===== src/rtl/led_refresh_ctrl.sv =====
// LED frame refresh sequencer: fetches FRAME_BYTES bytes from a shared single-port
// byte RAM, hands them to the LED shifter, enforces the latch gap and arbitrates host writes.
module led_refresh_ctrl #(
    parameter int unsigned LED_CNT   = 14,
    parameter int unsigned ADDR_W    = 6,
    parameter int unsigned RESET_CYC = 2500,
    parameter int unsigned CNT_W     = 12
) (
    input  logic              clk,
    input  logic              rst_n,
    input  logic              wr_req_i,
    input  logic [ADDR_W-1:0] wr_addr_i,
    input  logic [7:0]        wr_data_i,
    output logic              wr_ack_o,
    input  logic              commit_i,
    output logic              busy_o,
    output logic              frame_done_o,
    output logic              mem_en_o,
    output logic              mem_we_o,
    output logic [ADDR_W-1:0] mem_addr_o,
    output logic [7:0]        mem_wdata_o,
    input  logic [7:0]        mem_rdata_i,
    output logic              tx_valid_o,
    output logic [7:0]        tx_data_o,
    input  logic              tx_ready_i,
    input  logic              tx_idle_i
);

    localparam int unsigned       FRAME_BYTES = LED_CNT * 3;
    localparam logic [ADDR_W-1:0] LAST_IDX    = ADDR_W'(FRAME_BYTES - 1);
    localparam logic [CNT_W-1:0]  GAP_LAST    = CNT_W'(RESET_CYC - 1);

    localparam logic [2:0] S_IDLE    = 3'd0;
    localparam logic [2:0] S_FETCH   = 3'd1;
    localparam logic [2:0] S_CAPTURE = 3'd2;
    localparam logic [2:0] S_SEND    = 3'd3;
    localparam logic [2:0] S_LATCH   = 3'd4;

    logic [2:0]        state_q,      state_d;
    logic [ADDR_W-1:0] byte_idx_q,   byte_idx_d;
    logic [CNT_W-1:0]  gap_cnt_q,    gap_cnt_d;
    logic              gap_run_q,    gap_run_d;
    logic              pending_q,    pending_d;
    logic              wr_ack_q,     wr_ack_d;
    logic              busy_q,       busy_d;
    logic              frame_done_q, frame_done_d;
    logic              mem_en_q,     mem_en_d;
    logic              mem_we_q,     mem_we_d;
    logic [ADDR_W-1:0] mem_addr_q,   mem_addr_d;
    logic [7:0]        mem_wdata_q,  mem_wdata_d;
    logic              tx_valid_q,   tx_valid_d;
    logic [7:0]        tx_data_q,    tx_data_d;

    // Next-state, datapath and RAM-port arbitration
    always_comb begin
        state_d      = state_q;
        byte_idx_d   = byte_idx_q;
        gap_cnt_d    = gap_cnt_q;
        gap_run_d    = gap_run_q;
        pending_d    = pending_q | (commit_i & (state_q != S_IDLE));
        wr_ack_d     = 1'b0;
        frame_done_d = 1'b0;
        mem_en_d     = 1'b0;
        mem_we_d     = 1'b0;
        mem_addr_d   = mem_addr_q;
        mem_wdata_d  = mem_wdata_q;
        tx_valid_d   = tx_valid_q;
        tx_data_d    = tx_data_q;

        case (state_q)
            S_IDLE: begin
                if (commit_i || pending_q) begin
                    pending_d  = 1'b0;
                    byte_idx_d = '0;
                    state_d    = S_FETCH;
                end
            end
            S_FETCH: begin
                state_d = S_CAPTURE;
            end
            S_CAPTURE: begin
                tx_data_d  = mem_rdata_i;
                tx_valid_d = 1'b1;
                state_d    = S_SEND;
            end
            S_SEND: begin
                if (tx_ready_i) begin
                    tx_valid_d = 1'b0;
                    if (byte_idx_q == LAST_IDX) begin
                        gap_run_d = 1'b0;
                        gap_cnt_d = '0;
                        state_d   = S_LATCH;
                    end else begin
                        byte_idx_d = byte_idx_q + 1'b1;
                        state_d    = S_FETCH;
                    end
                end
            end
            S_LATCH: begin
                // Gap count starts only once the shifter has drained the line
                if (!gap_run_q) begin
                    if (tx_idle_i) begin
                        gap_run_d = 1'b1;
                        gap_cnt_d = '0;
                    end
                end else if (gap_cnt_q == GAP_LAST) begin
                    gap_run_d    = 1'b0;
                    gap_cnt_d    = '0;
                    frame_done_d = 1'b1;
                    state_d      = S_IDLE;
                end else begin
                    gap_cnt_d = gap_cnt_q + 1'b1;
                end
            end
            default: begin
                state_d = S_IDLE;
            end
        endcase

        // The port access happens in the cycle after this edge, so decide on state_d
        if (state_d == S_FETCH) begin
            mem_en_d   = 1'b1;
            mem_we_d   = 1'b0;
            mem_addr_d = byte_idx_d;
        end else if (wr_req_i && !wr_ack_q) begin
            wr_ack_d = 1'b1;
            if (wr_addr_i <= LAST_IDX) begin
                mem_en_d    = 1'b1;
                mem_we_d    = 1'b1;
                mem_addr_d  = wr_addr_i;
                mem_wdata_d = wr_data_i;
            end
        end

        busy_d = (state_d != S_IDLE);
    end

    // State and output registers
    always_ff @(posedge clk or negedge rst_n) begin
        if (!rst_n) begin
            state_q      <= S_IDLE;
            byte_idx_q   <= '0;
            gap_cnt_q    <= '0;
            gap_run_q    <= 1'b0;
            pending_q    <= 1'b0;
            wr_ack_q     <= 1'b0;
            busy_q       <= 1'b0;
            frame_done_q <= 1'b0;
            mem_en_q     <= 1'b0;
            mem_we_q     <= 1'b0;
            mem_addr_q   <= '0;
            mem_wdata_q  <= '0;
            tx_valid_q   <= 1'b0;
            tx_data_q    <= '0;
        end else begin
            state_q      <= state_d;
            byte_idx_q   <= byte_idx_d;
            gap_cnt_q    <= gap_cnt_d;
            gap_run_q    <= gap_run_d;
            pending_q    <= pending_d;
            wr_ack_q     <= wr_ack_d;
            busy_q       <= busy_d;
            frame_done_q <= frame_done_d;
            mem_en_q     <= mem_en_d;
            mem_we_q     <= mem_we_d;
            mem_addr_q   <= mem_addr_d;
            mem_wdata_q  <= mem_wdata_d;
            tx_valid_q   <= tx_valid_d;
            tx_data_q    <= tx_data_d;
        end
    end

    assign wr_ack_o     = wr_ack_q;
    assign busy_o       = busy_q;
    assign frame_done_o = frame_done_q;
    assign mem_en_o     = mem_en_q;
    assign mem_we_o     = mem_we_q;
    assign mem_addr_o   = mem_addr_q;
    assign mem_wdata_o  = mem_wdata_q;
    assign tx_valid_o   = tx_valid_q;
    assign tx_data_o    = tx_data_q;

endmodule

===== config.mk =====
export PLATFORM = asap7
export DESIGN_NAME = led_refresh_ctrl
export DESIGN_NICKNAME = d
export VERILOG_FILES = /design/src/rtl/led_refresh_ctrl.sv
export SDC_FILE = /design/constraint.sdc
export NUM_CORES = 1
export LEC_CHECK = 0
export BUFFER_PORTS_ARGS = -buffer_cell BUFx4_ASAP7_75t_R
export CAP_MARGIN = 20
export CORE_ASPECT_RATIO = 0.75
export CORE_MARGIN = 1
export CORE_UTILIZATION = 60
export CORNER = WC
export CTS_CLUSTER_SIZE = 20
export DETAILED_ROUTE_END_ITERATION = 6
export PLACE_DENSITY = 0.86
export SLEW_MARGIN = 20
export SYNTH_ARGS = -nofsm -noshare
export SYNTH_HDL_FRONTEND = slang
export SYNTH_SLANG_ARGS = --single-unit

===== constraint.sdc =====
# times in ps, capacitances in fF
create_clock -name clk -period 1270 [get_ports clk]
set_input_delay 127 -clock clk [delete_from_list [all_inputs] [get_ports clk]]
set_output_delay 127 -clock clk [all_outputs]
set_load 3 [all_outputs]

# After elaboration in Yosys (flattened, before gate mapping)
# Index checks and enable logic that the tools add are counted.
[word_totals]
ff_bits = 51
in_bits = 28
output_inout_bits = 28
wordCells = 83
[classes]
add_sub_neg = 2
order_cmp = 1
n_eq_ne = 10
n_mux = 38
bitwise = 3
reduce_logical = 15
[op_table]
columns = ["op", "count"]
rows = [
  ["2-to-1 mux 12 bit", 5],
  ["2-to-1 mux 6 bit", 6],
  ["case mux 12 bit (2 select lines)", 1],
  ["2-to-1 mux 1 bit", 17],
  ["2-to-1 mux 3 bit", 5],
  ["case mux 3 bit (5 select lines)", 1],
  ["adder 12 x 1 -> 12 bit, second input constant", 1],
  ["== test 12 bit, second input constant", 1],
  ["case mux 6 bit (2 select lines)", 1],
  ["nonzero test 2 bit", 4],
  ["adder 6 x 1 -> 6 bit, second input constant", 1],
  ["== test 3 x 1 -> 1 bit, second input constant", 2],
  ["== test 3 x 2 -> 1 bit, second input constant", 2],
  ["== test 6 bit, second input constant", 1],
  ["<= comparator 6 bit, second input constant", 1],
  ["AND reduction 3 bit", 2],
  ["nonzero test 3 bit", 2],
  ["!= test 2 bit, second input constant", 2],
  ["case mux 1 bit (2 select lines)", 2],
  ["AND reduction 2 bit", 2],
  ["AND reduction 4 bit", 1],
  ["== test 3 bit, second input constant", 1],
  ["logical NOT 3 bit", 1],
  ["!= test 3 bit, second input constant", 1],
  ["other kinds (6)", 6],
]

# Depth between registers and ports, before layout
# Gate-level depths: netlist (run 1).
[logic_depth]
depth_word = 7
mapped_depth = 7
mapped_depth_nobuf = 5

# Worst setup path before layout (run 1)
# Ideal clock, no wire load.
[synth_path]
path_type = "input -> register"
startpoint = "input port wr_addr_i[1]"
endpoint = "register mem_addr_q[4] (netlist: mem_addr_o[4])"
setup_time_ps = 34.1
arrival_time_ps = 387.8
slack_ps = 848.1
stages = 6
path_buffers = 1
path_cell_list = "OA21x2 -> OR3x1 -> NAND2x2 -> BUFx3 -> AO211x2 -> OA21x2"
[synth_between]
elab_chain_len = 3
[synth_lines]
columns = ["element", "line", "source"]
rows = [
  ["start, declared", "12", "input logic [ADDR_W-1:0] wr_addr_i,"],
  ["<= comparator 6 bit", "127", "if (wr_addr_i <= LAST_IDX) begin"],
  ["nonzero test 2 bit (no source line)", "n/a", ""],
  ["AND reduction 2 bit (no source line)", "n/a", ""],
  ["end signal, assigned", "166", "mem_addr_q <= mem_addr_d;"],
  ["end, declared", "49", "logic [ADDR_W-1:0] mem_addr_q, mem_addr_d;"],
]
# Every way passes these cells.
# A chain may end at the register's enable or synchronous reset.

# Worst setup path after layout (run 1)
[layout_path]
startpoint = "register state_q[1]"
endpoint = "register mem_addr_q[4] (netlist: mem_addr_o[4])"
[layout_between]
elab_chain_len = 6
word_cells_on_any_way = 16
[layout_lines]
columns = ["element", "line", "source"]
rows = [
  ["start, declared", "39", "logic [2:0] state_q, state_d;"],
  ["start signal, assigned", "156", "state_q <= state_d;"],
  ["2-to-1 mux 3 bit", "106", "end else if (gap_cnt_q == GAP_LAST) begin"],
  ["2-to-1 mux 3 bit", "101", "if (!gap_run_q) begin"],
  ["case mux 3 bit (5 select lines)", "70", "case (state_q)"],
  ["== test 3 x 1 -> 1 bit", "121", "if (state_d == S_FETCH) begin"],
  ["nonzero test 2 bit (no source line)", "n/a", ""],
  ["AND reduction 2 bit (no source line)", "n/a", ""],
]
# Parallel ways exist; a longest one is shown, timed or not.

==> metrics.yaml, run 1 <==
outcome:
  status: "completed"
power:
  peakVddDrop_uv: 1123
  p_clk_share_pct: 11.1
  switchingPower_uw: 64.85
  power_frac_seq_pct: 39.1
  switching_share_pct: 39.85
  p_int_uw: 97.43
  power_density_nw_per_um2: 3391
  design_power_total_uw: 162.8
  leakage_nw: 470.8
  power_frac_comb_pct: 49.8
detailed_routing:
  drtIter0Drc: 74
  route.detailed.drc: 0
  drtPass1Iterations: 4
  vias: 2804
  routedWlPerCell_um: 1.594
  avgViaCountPerCell: 6.536
  routed_wl_um: 684
  antenna_left: 0
timing:
  final-hold-violation-count: 0
  rsz0062_at_grt: "no"
  slew_violations: 0
  min_period_over_period_pct: 37.18
  post-route-min-period_ps: 472.2
  fin_skew_ps: 12.93
  max_slew.worst_pin.slew_ps: 232.7
  finalSetupViolCount: 0
  max_slew_margin_pct: 27.28
  fin_setup_tns_ps: 0
  layout_setup_ws_ps: 797.8
  max_freq_mhz: 2118
die:
  num_rows: 25
  ioPinCount: 56
  die_x_um: 11.29
  core_um2: 62.33
  die_h_um: 8.966
  start_util_pct: 62.29
  dieArea_um2: 101.2
synth:
  synth_cells: 277
  ys.flop_type: "DFFASRHQNx1"
  ys_ff_latch: 51
  yosys.area.top_type_share_pct: 49.79
  async_reset_ff_share_pct: 100.0
  syn_area_per_cell_um2: 0.1402
  seq_area_frac_synth_pct: 49.79
  synth-warning-count: 1
  synth_cell_types: 37
  syn_area_um2: 38.83
  synth.area.top_cells: "DFFASRHQNx1 (50%), AO21x1 (7.9%), INVx1 (5.7%)"
  synth_top_area_cell: "DFFASRHQNx1"
cells_and_area:
  post_route_cells_drive_above_1_share_pct: 25.86
  fin_util_pct: 77.01
  final_common_cell: "BUFx4"
  diodes: 0
  most-common-layout-cells: "BUFx4 (55), INVx1 (51), DFFASRHQNx1 (51), TIEHIx1 (51), AO21x1 (35)"
  area_delta_synth_final_pct: 23.62
  final_cell_count_no_fill: 429
  nNetsFinal: 406
critical_path:
  cp_data_arrival_time_ps: 539
  cpPeakStageDelay_ps: 143
  worst_path_max_delay_cell: "DFFASRHQNx1"
  cp_top_family: "compound AO/OA/AOI/OAI gates"
  crit_end: "mem_addr_o[4]"
  worstPathCellList: "INVx1 -> AND4x2 -> AO21x1 -> AO211x2 -> OA21x2"
  rr_startpoint: "state_q[1]"
  r2r_cells: 5
  crit_buf_inv: 1
  ff2ff_setup_slack_ps: 798
  endpoint_kind: "flip-flop"
  path_depth: 5
  criticalPathCategory: "flip-flop to flip-flop"
  timing.rr.end: "mem_addr_o[4]"
  cp-startpoint: "state_q[1]"
  critPathMaxFanout: 10
  cp.required_ps: 1336
  worst_setup_path_start_kind: "flip-flop"
placement:
  hpwl_um: 528.4
  place_congestion: 0.5436
  dpl.cell_count: 421
  pre_cts_slack_ps: 802.5
  place.port_buffers: 55
clock_network:
  cts_setup_buffers: 0
  cts-root-buf: "BUFx2"
  cts_made_buffers: 5
  cts_resized: 0
  clock-sinks: 51
  clk_path_buf_depth: 2
  cts_tree: "built"
  cts_hold_buf: 0
  clk_latency_ps: 91
  clk_pin_slew_ps: 82
  htreeDepth: 2
grt:
  overflow: 0
  grt_max_degree: 52
  grt_pass1_vias: 2544
  grt_pass1_wl_um: 1138
  grt_use_total_pct: 8.634
worst_hold_path:
  min_path_type: "input pin to asynchronous set/reset pin"
run:
  max-cap-violations: 0
[worst reg2reg max path: stages, from the launching register on]
cell,delay [ps]
DFFASRHQNx1,143
INVx1,43
AND4x2,75
AO21x1,92
AO211x2,65
OA21x2,32
[area by class of cell]
cell class	instances	area (um2)
tap	50	1.458
sequential	51	19.33
tie	51	2.231
timing repair buffer	55	5.613
inverter	53	2.377
fill	323	14.33
clock inverter	3	0.5540
clock buffer	5	0.3645
multi-input combinational	161	16.07
[stage by stage]
step	area (um2)	hold WS (ps)
floorplan	41.01	84.83
global placement	47.08	92.52
detailed placement	47.08	93.10
CTS	48.00	58.43
global route	48.00	54.81
finish	48.00	54.71
[cell families after synthesis]
logic type / Yosys count / share of synthesized area, %
other cells: 1 / 0.1127
flops: 51 / 49.79
buf+inv: 64 / 8.712
compound gates: 72 / 19.86
simple gates: 89 / 21.52
[power by group through the flow]
stage	logic (mW)	clock network (mW)	registers, mW
final	0.0811	0.0180	0.0637
after detailed placement	0.0811	0	0.0644
after CTS	0.0812	0.0181	0.0635
after floorplan	0.0619	0	0.0629
after global placement	0.0800	0	0.0643
after global routing	0.0847	0.0193	0.0647
[layer usage]
layer  routed length [um]  share of wire [%]  global-route usage (%)  vias to the layer above
M1                      -                  -                       -                     1077
M2                    260                 38                   21.37                     1471
M3                    307                 45                   16.03                      220
M4                     92                 13                   2.721                       36
M5                     24                3.5                   2.367                        0
M6                      0                  0                       0                        0
M7                      0                  0                       0                        -
[worst min path at each step]
stage | from | endpoint | slack [ps] | cells after the start
2_1_floorplan | gap_cnt_q[5] | gap_cnt_q[5] | 85 | 1
3_3_place_gp | gap_cnt_q[5] | gap_cnt_q[5] | 93 | 1
3_5_place_dp | gap_cnt_q[5] | gap_cnt_q[5] | 93 | 1
4_1_cts | rst_n | mem_addr_o[2] | 58 | 1
5_1_grt | mem_rdata_i[5] | tx_data_o[5] | 55 | 2
6_report | rst_n | mem_addr_o[2] | 55 | 1
[flip-flops by register name (all words and copies together), names as in the netlist]
signal / flops
state_q: 3
busy_o: 1
wr_ack_o: 1
frame_done_o: 1
tx_valid_o: 1
gap_run_q: 1
mem_we_o: 1
mem_wdata_o: 8
tx_data_o: 8
gap_cnt_q: 12
mem_en_o: 1
mem_addr_o: 6
pending_q: 1
byte_idx_q: 6
[synthesized netlist by cell type, drive strengths merged (3+ instances only)]
master	instances
AOI21	9
OR5	3
OR2	8
AND3	20
INV	53
OR4	7
AND5	3
OA22	3
NOR2	16
BUF	11
DFFASRHQN	51
OA211	4
AND4	3
AO21	35
OA21	6
AND2	6
OAI21	7
NAND2	9
OR3	13
Note: power is estimated with default switching activity, not from simulation.
==> run 2: changes to the inputs <==
Settings changed: CORE_UTILIZATION 60 to 51, PLACE_DENSITY 0.86 to 0.78.
Clock period 1270 ps to 420 ps, I/O delays scaled along.
==> run 2 against run 1 <==
Against the previous run: the flow now finishes with violations (setup timing); power rose to 3.2 times the previous value; sequential power rose to 2.9 times the previous value; hold slack got worse by 48 ps; sequential cell count did not move; setup slack got worse by 800 ps; largest cell class unchanged.
==> metrics.yaml, run 2 (synthesis gave the netlist of run 1 again) <==
detailed_routing:
  drtIter0Drc: 83
  route.detailed.drc: 0
  drtPass1Iterations: 4
  routedWlPerCell_um: 1.599
  vias: 3133
  avgViaCountPerCell: 6.342
  wl_m2_um: 296
  wl_m3_um: 364
  routed_wl_um: 790
  antenna_left: 0
  wl_m4_um: 100
clock_network:
  clk_latency_ps: 89
  cts_tree: "built"
  cts-root-buf: "BUFx2"
  cts_made_buffers: 5
  clk_path_buf_depth: 2
  clock-sinks: 51
  htreeDepth: 2
  clk_pin_slew_ps: 74
critical_path:
  worst_setup_path_start_kind: "flip-flop"
  endpoint_kind: "flip-flop"
  cpPeakStageDelay_ps: 130
  critPathMaxFanout: 5
  cp.required_ps: 480
  cp_data_arrival_time_ps: 483
  worst_path_max_delay_cell: "DFFASRHQNx1"
  worstPathCellList: "BUFx3 -> OR3x1 -> OR5x2 -> OA211x2 -> AOI22x1"
  criticalPathCategory: "flip-flop to flip-flop"
die:
  num_rows: 27
  start_util_pct: 53.03
  ioPinCount: 56
  die_x_um: 12.08
  core_um2: 73.22
  dieArea_um2: 115.4
  die_h_um: 9.556
placement:
  dpl.cell_count: 458
  hpwl_um: 595.9
  place.port_buffers: 55
  pre_cts_slack_ps: 0.9616
  place_congestion: 0.5830
outcome:
  violations: "setup timing"
  status: "finished with violations"
timing:
  slew_violations: 0
  final-hold-violation-count: 0
  finalSetupViolCount: 1
  max_slew.worst_pin.slew_ps: 187.5
  post-route-min-period_ps: 422.6
  layout_setup_ws_ps: -2.643
  max_slew_margin_pct: 41.41
  fin_skew_ps: 10.00
  max_freq_mhz: 2366
  min_period_over_period_pct: 100.6
  holdWs_ps: 6.751
  rsz0062_at_grt: "yes"
cells_and_area:
  largest_reg_flops: 12
  final_cell_count_no_fill: 494
  largest-register: "gap_cnt_q"
  final_common_cell: "BUFx4"
  area_delta_synth_final_pct: 36.46
  most-common-layout-cells: "BUFx4 (55), BUFx2 (52), INVx1 (51), DFFASRHQNx1 (51), TIEHIx1 (51)"
  diodes: 0
  post_route_cells_drive_above_1_share_pct: 36.59
  nNetsFinal: 467
run:
  max-cap-violations: 0
grt:
  grt_pass1_vias: 2858
  grt_pass1_wl_um: 1309
  overflow: 0
  grt_max_degree: 52
  grt_use_total_pct: 8.686
worst_hold_path:
  min_path_type: "input pin to flip-flop"
power:
  power_density_nw_per_um2: 9934
  leakage_nw: 569.9
  peakVddDrop_uv: 4499
==> run 2: cell count changes in the layout (fill, tap and decap cells not counted), moves of 2 or more <==
cell    previous run  this run
BUFx6f             0         3
BUFx2              5        52
INVx5              2         0
BUFx3              0        10
INVx4              1         3
==> run 2: path summary, 6_finish.rpt <==
| kind | from | to | slack, ps | depth (start not counted) |
|---|---|---|---|---|
| max | state_q[0] | mem_addr_o[1] | -3 | 5 |
| min | mem_rdata_i[6] | tx_data_o[6] | 7 | 3 |
| max reg2reg | state_q[0] | mem_addr_o[1] | -3 | 5 |
| min reg2reg | gap_cnt_q[9] | gap_cnt_q[9] | 99 | 1 |
| max in group asynchronous | rst_n | tx_data_o[4] | 339 | 3 |
| min in group asynchronous | rst_n | mem_addr_o[2] | 19 | 3 |
==> run 2: per-stage QoR <==
stage	instance area, um2	setup TNS (ps)	utilization [%]	total power, mW
after floorplan	41.01	0	-	0.3768
after global placement	49.81	0	68.02	0.4584
after detailed placement	49.81	0	68.02	0.4631
after CTS	52.17	-3.408	71.25	0.5213
after global routing	52.98	-17.94	72.36	0.5459
final	52.98	-2.643	72.36	0.5264
==> run 2: what timing repair did <==
| action | in CTS | in global routing |
|---|---|---|
| setup buffers | 1 | 5 |
| pin swaps | 0 | 5 |
| setup endpoints to repair | 3 | 21 |
| hold buffers | 20 | 2 |
| gates resized for setup | 3 | 9 |
| endpoints found under the hold margin | 70 | 5 |
==> run 2: layer usage <==
layer	track usage [%]	share of wire (%)	vias to the layer above
M1	-	-	1199
M2	21.79	37	1653
M3	15.91	46	238
M4	2.057	13	41
M5	2.981	3.7	2
M6	0	0	0
M7	0	0	-
==> run 2: critical path: cells and delay by family (launching register included) <==
family                 cells  cell delay (ps)
AND/OR/NAND/NOR            2              133
flip-flops                 1              130
buffers and inverters      1               46
AO/OA/AOI/OAI              2               87
==> run 2: cell type report <==
type,instances,area [um2]
Fill cell,385,20.24
Sequential cell,51,19.33
Multi-Input combinational cell,161,16.26
Timing Repair Buffer,116,10.47
Inverter,53,2.377
Tie cell,51,2.231
Tap cell,54,1.575
Clock buffer,6,0.5686
Clock inverter,2,0.1750
==> run 2: power by group <==
group | switching (mW) | leakage (nW) | internal [mW]
Clock | 0.0367 | 11.8 | 0.0197
Combinational | 0.141 | 448 | 0.143
Sequential | 0.0262 | 110 | 0.160
==> run 3: changes to the inputs <==
Settings changed: RECOVER_POWER from default to 100.
==> run 3 against run 2 <==
Against the previous run: the run ends with slew limit, setup timing unresolved; largest cell class unchanged; power hardly changed; non-clock buffer count unchanged; die area stayed put.
==> metrics.yaml, run 3 (synthesis gave the netlist of run 1 again) <==
outcome:
  status: "finished with violations"
  violations: "slew limit, setup timing"
placement:
  pre_cts_slack_ps: 0.9616
  place_congestion: 0.5830
  dpl.cell_count: 458
  hpwl_um: 595.9
  place.port_buffers: 55
timing:
  min_period_over_period_pct: 100.6
  finalSetupViolCount: 1
  max_slew.worst_pin.slew_ps: 342.3
  max_slew_margin_pct: -6.954
  final-hold-violation-count: 0
  layout_setup_ws_ps: -2.643
  rsz0062_at_grt: "yes"
  post-route-min-period_ps: 422.6
  slew_violations: 52
  fin_skew_ps: 10.00
  max_freq_mhz: 2366
critical_path:
  r2r_cells: 5
  cp.required_ps: 480
  critPathMaxFanout: 5
  worst_path_max_delay_cell: "DFFASRHQNx1"
  worst_setup_path_start_kind: "flip-flop"
  cp_data_arrival_time_ps: 483
  criticalPathCategory: "flip-flop to flip-flop"
  worstPathCellList: "BUFx3 -> OR3x1 -> OR5x2 -> OA211x2 -> AOI22x1"
  cpPeakStageDelay_ps: 130
  endpoint_kind: "flip-flop"
clock_network:
  clk_path_buf_depth: 2
  cts_made_buffers: 5
  clk_pin_slew_ps: 74
  clk_latency_ps: 89
  cts-root-buf: "BUFx2"
  htreeDepth: 2
  clock-sinks: 51
  cts_tree: "built"
cells_and_area:
  diodes: 0
  post_route_cells_drive_above_1_share_pct: 36.59
  largest-register: "gap_cnt_q"
  nNetsFinal: 467
  final_cell_count_no_fill: 494
  final_common_cell: "BUFx4"
  area_delta_synth_final_pct: 36.39
  register_area_um2: 19.33
  multi_input_area_um2: 16.26
  largest_reg_flops: 12
  most-common-layout-cells: "BUFx4 (54), BUFx2 (53), INVx1 (51), DFFASRHQNx1 (51), TIEHIx1 (51)"
  n_fill_cell: 385
worst_hold_path:
  min_path_type: "input pin to flip-flop"
  min_path_cells: 3
grt:
  grt_pass1_wl_um: 1309
  grt_use_total_pct: 8.686
  grt_max_degree: 52
  overflow: 0
  grt_pass1_vias: 2858
run:
  max-cap-violations: 0
die:
  die_x_um: 12.08
  ioPinCount: 56
  die_h_um: 9.556
  start_util_pct: 53.03
  dieArea_um2: 115.4
  num_rows: 27
  core_um2: 73.22
detailed_routing:
  routedWlPerCell_um: 1.599
  route.detailed.drc: 0
  vias: 3133
  drtPass1Iterations: 4
  avgViaCountPerCell: 6.342
  routed_wl_um: 790
  antenna_left: 0
  drtIter0Drc: 83
power:
  peakVddDrop_uv: 4499
  power_density_nw_per_um2: 9940
  design_power_total_uw: 526.4
  leakage_nw: 569.2
-- run 3: cell count changes in the layout (fill, tap and decap cells not counted) --
cell   delta
BUFx2     +1
BUFx4     -1
-- run 3: layout make-up --
cell class,instances,share of cell area [%]
inverter,53,4.488
sequential,51,36.51
clock inverter,2,0.3304
multi-input combinational,161,30.70
tap,54,2.974
clock buffer,6,1.074
tie,51,4.213
timing repair buffer,116,19.71
-- run 3: worst paths after layout --
kind                                start            end  slack (ps)
setup / recovery               state_q[0]  mem_addr_o[1]          -3
hold / removal             mem_rdata_i[6]   tx_data_o[6]           7
setup reg to reg               state_q[0]  mem_addr_o[1]          -3
hold reg to reg              gap_cnt_q[9]   gap_cnt_q[9]          99
max in group asynchronous           rst_n   tx_data_o[4]         278
min in group asynchronous           rst_n  mem_addr_o[2]          57
-- run 3: worst max-delay path: cells and delay by family (launching register included) --
family | cells | cell delay [ps]
AND/OR/NAND/NOR | 2 | 133
flip-flops | 1 | 130
AO/OA/AOI/OAI | 2 | 87
buffers and inverters | 1 | 46
-- run 3: what timing repair did --
action                                  CTS  global route
endpoints found under the hold margin    70             5
pin swaps                                 0             5
hold buffers                             20             2
setup buffers                             1             5
endpoints found under the setup margin    3            21
gates resized for setup                   3             9
-- run 3: report_power, final --
group	total [mW]	leakage, nW	switching (mW)	internal (mW)
Clock	0.0563	11.8	0.0367	0.0197
Combinational	0.284	447	0.141	0.143
Sequential	0.186	110	0.0262	0.160
Total	0.526	569	0.203	0.322
-- run 3: metrics by stage --
stage,setup TNS [ps],utilization (%),area (um2),hold WS (ps)
floorplan,0,-,41.01,13.75
global placement,0,68.02,49.81,89.70
detailed placement,0,68.02,49.81,90.67
CTS,-3.408,71.25,52.17,2.333
global route,-17.94,72.32,52.95,1.200
finish,-2.643,72.32,52.95,6.751
-- run 3: metal layers --
metal / wire [um] / track usage, %
M7: 0 / 0
M2: 295 / 21.79
M4: 100 / 2.057
M5: 29 / 2.981
M3: 364 / 15.91
M6: 0 / 0
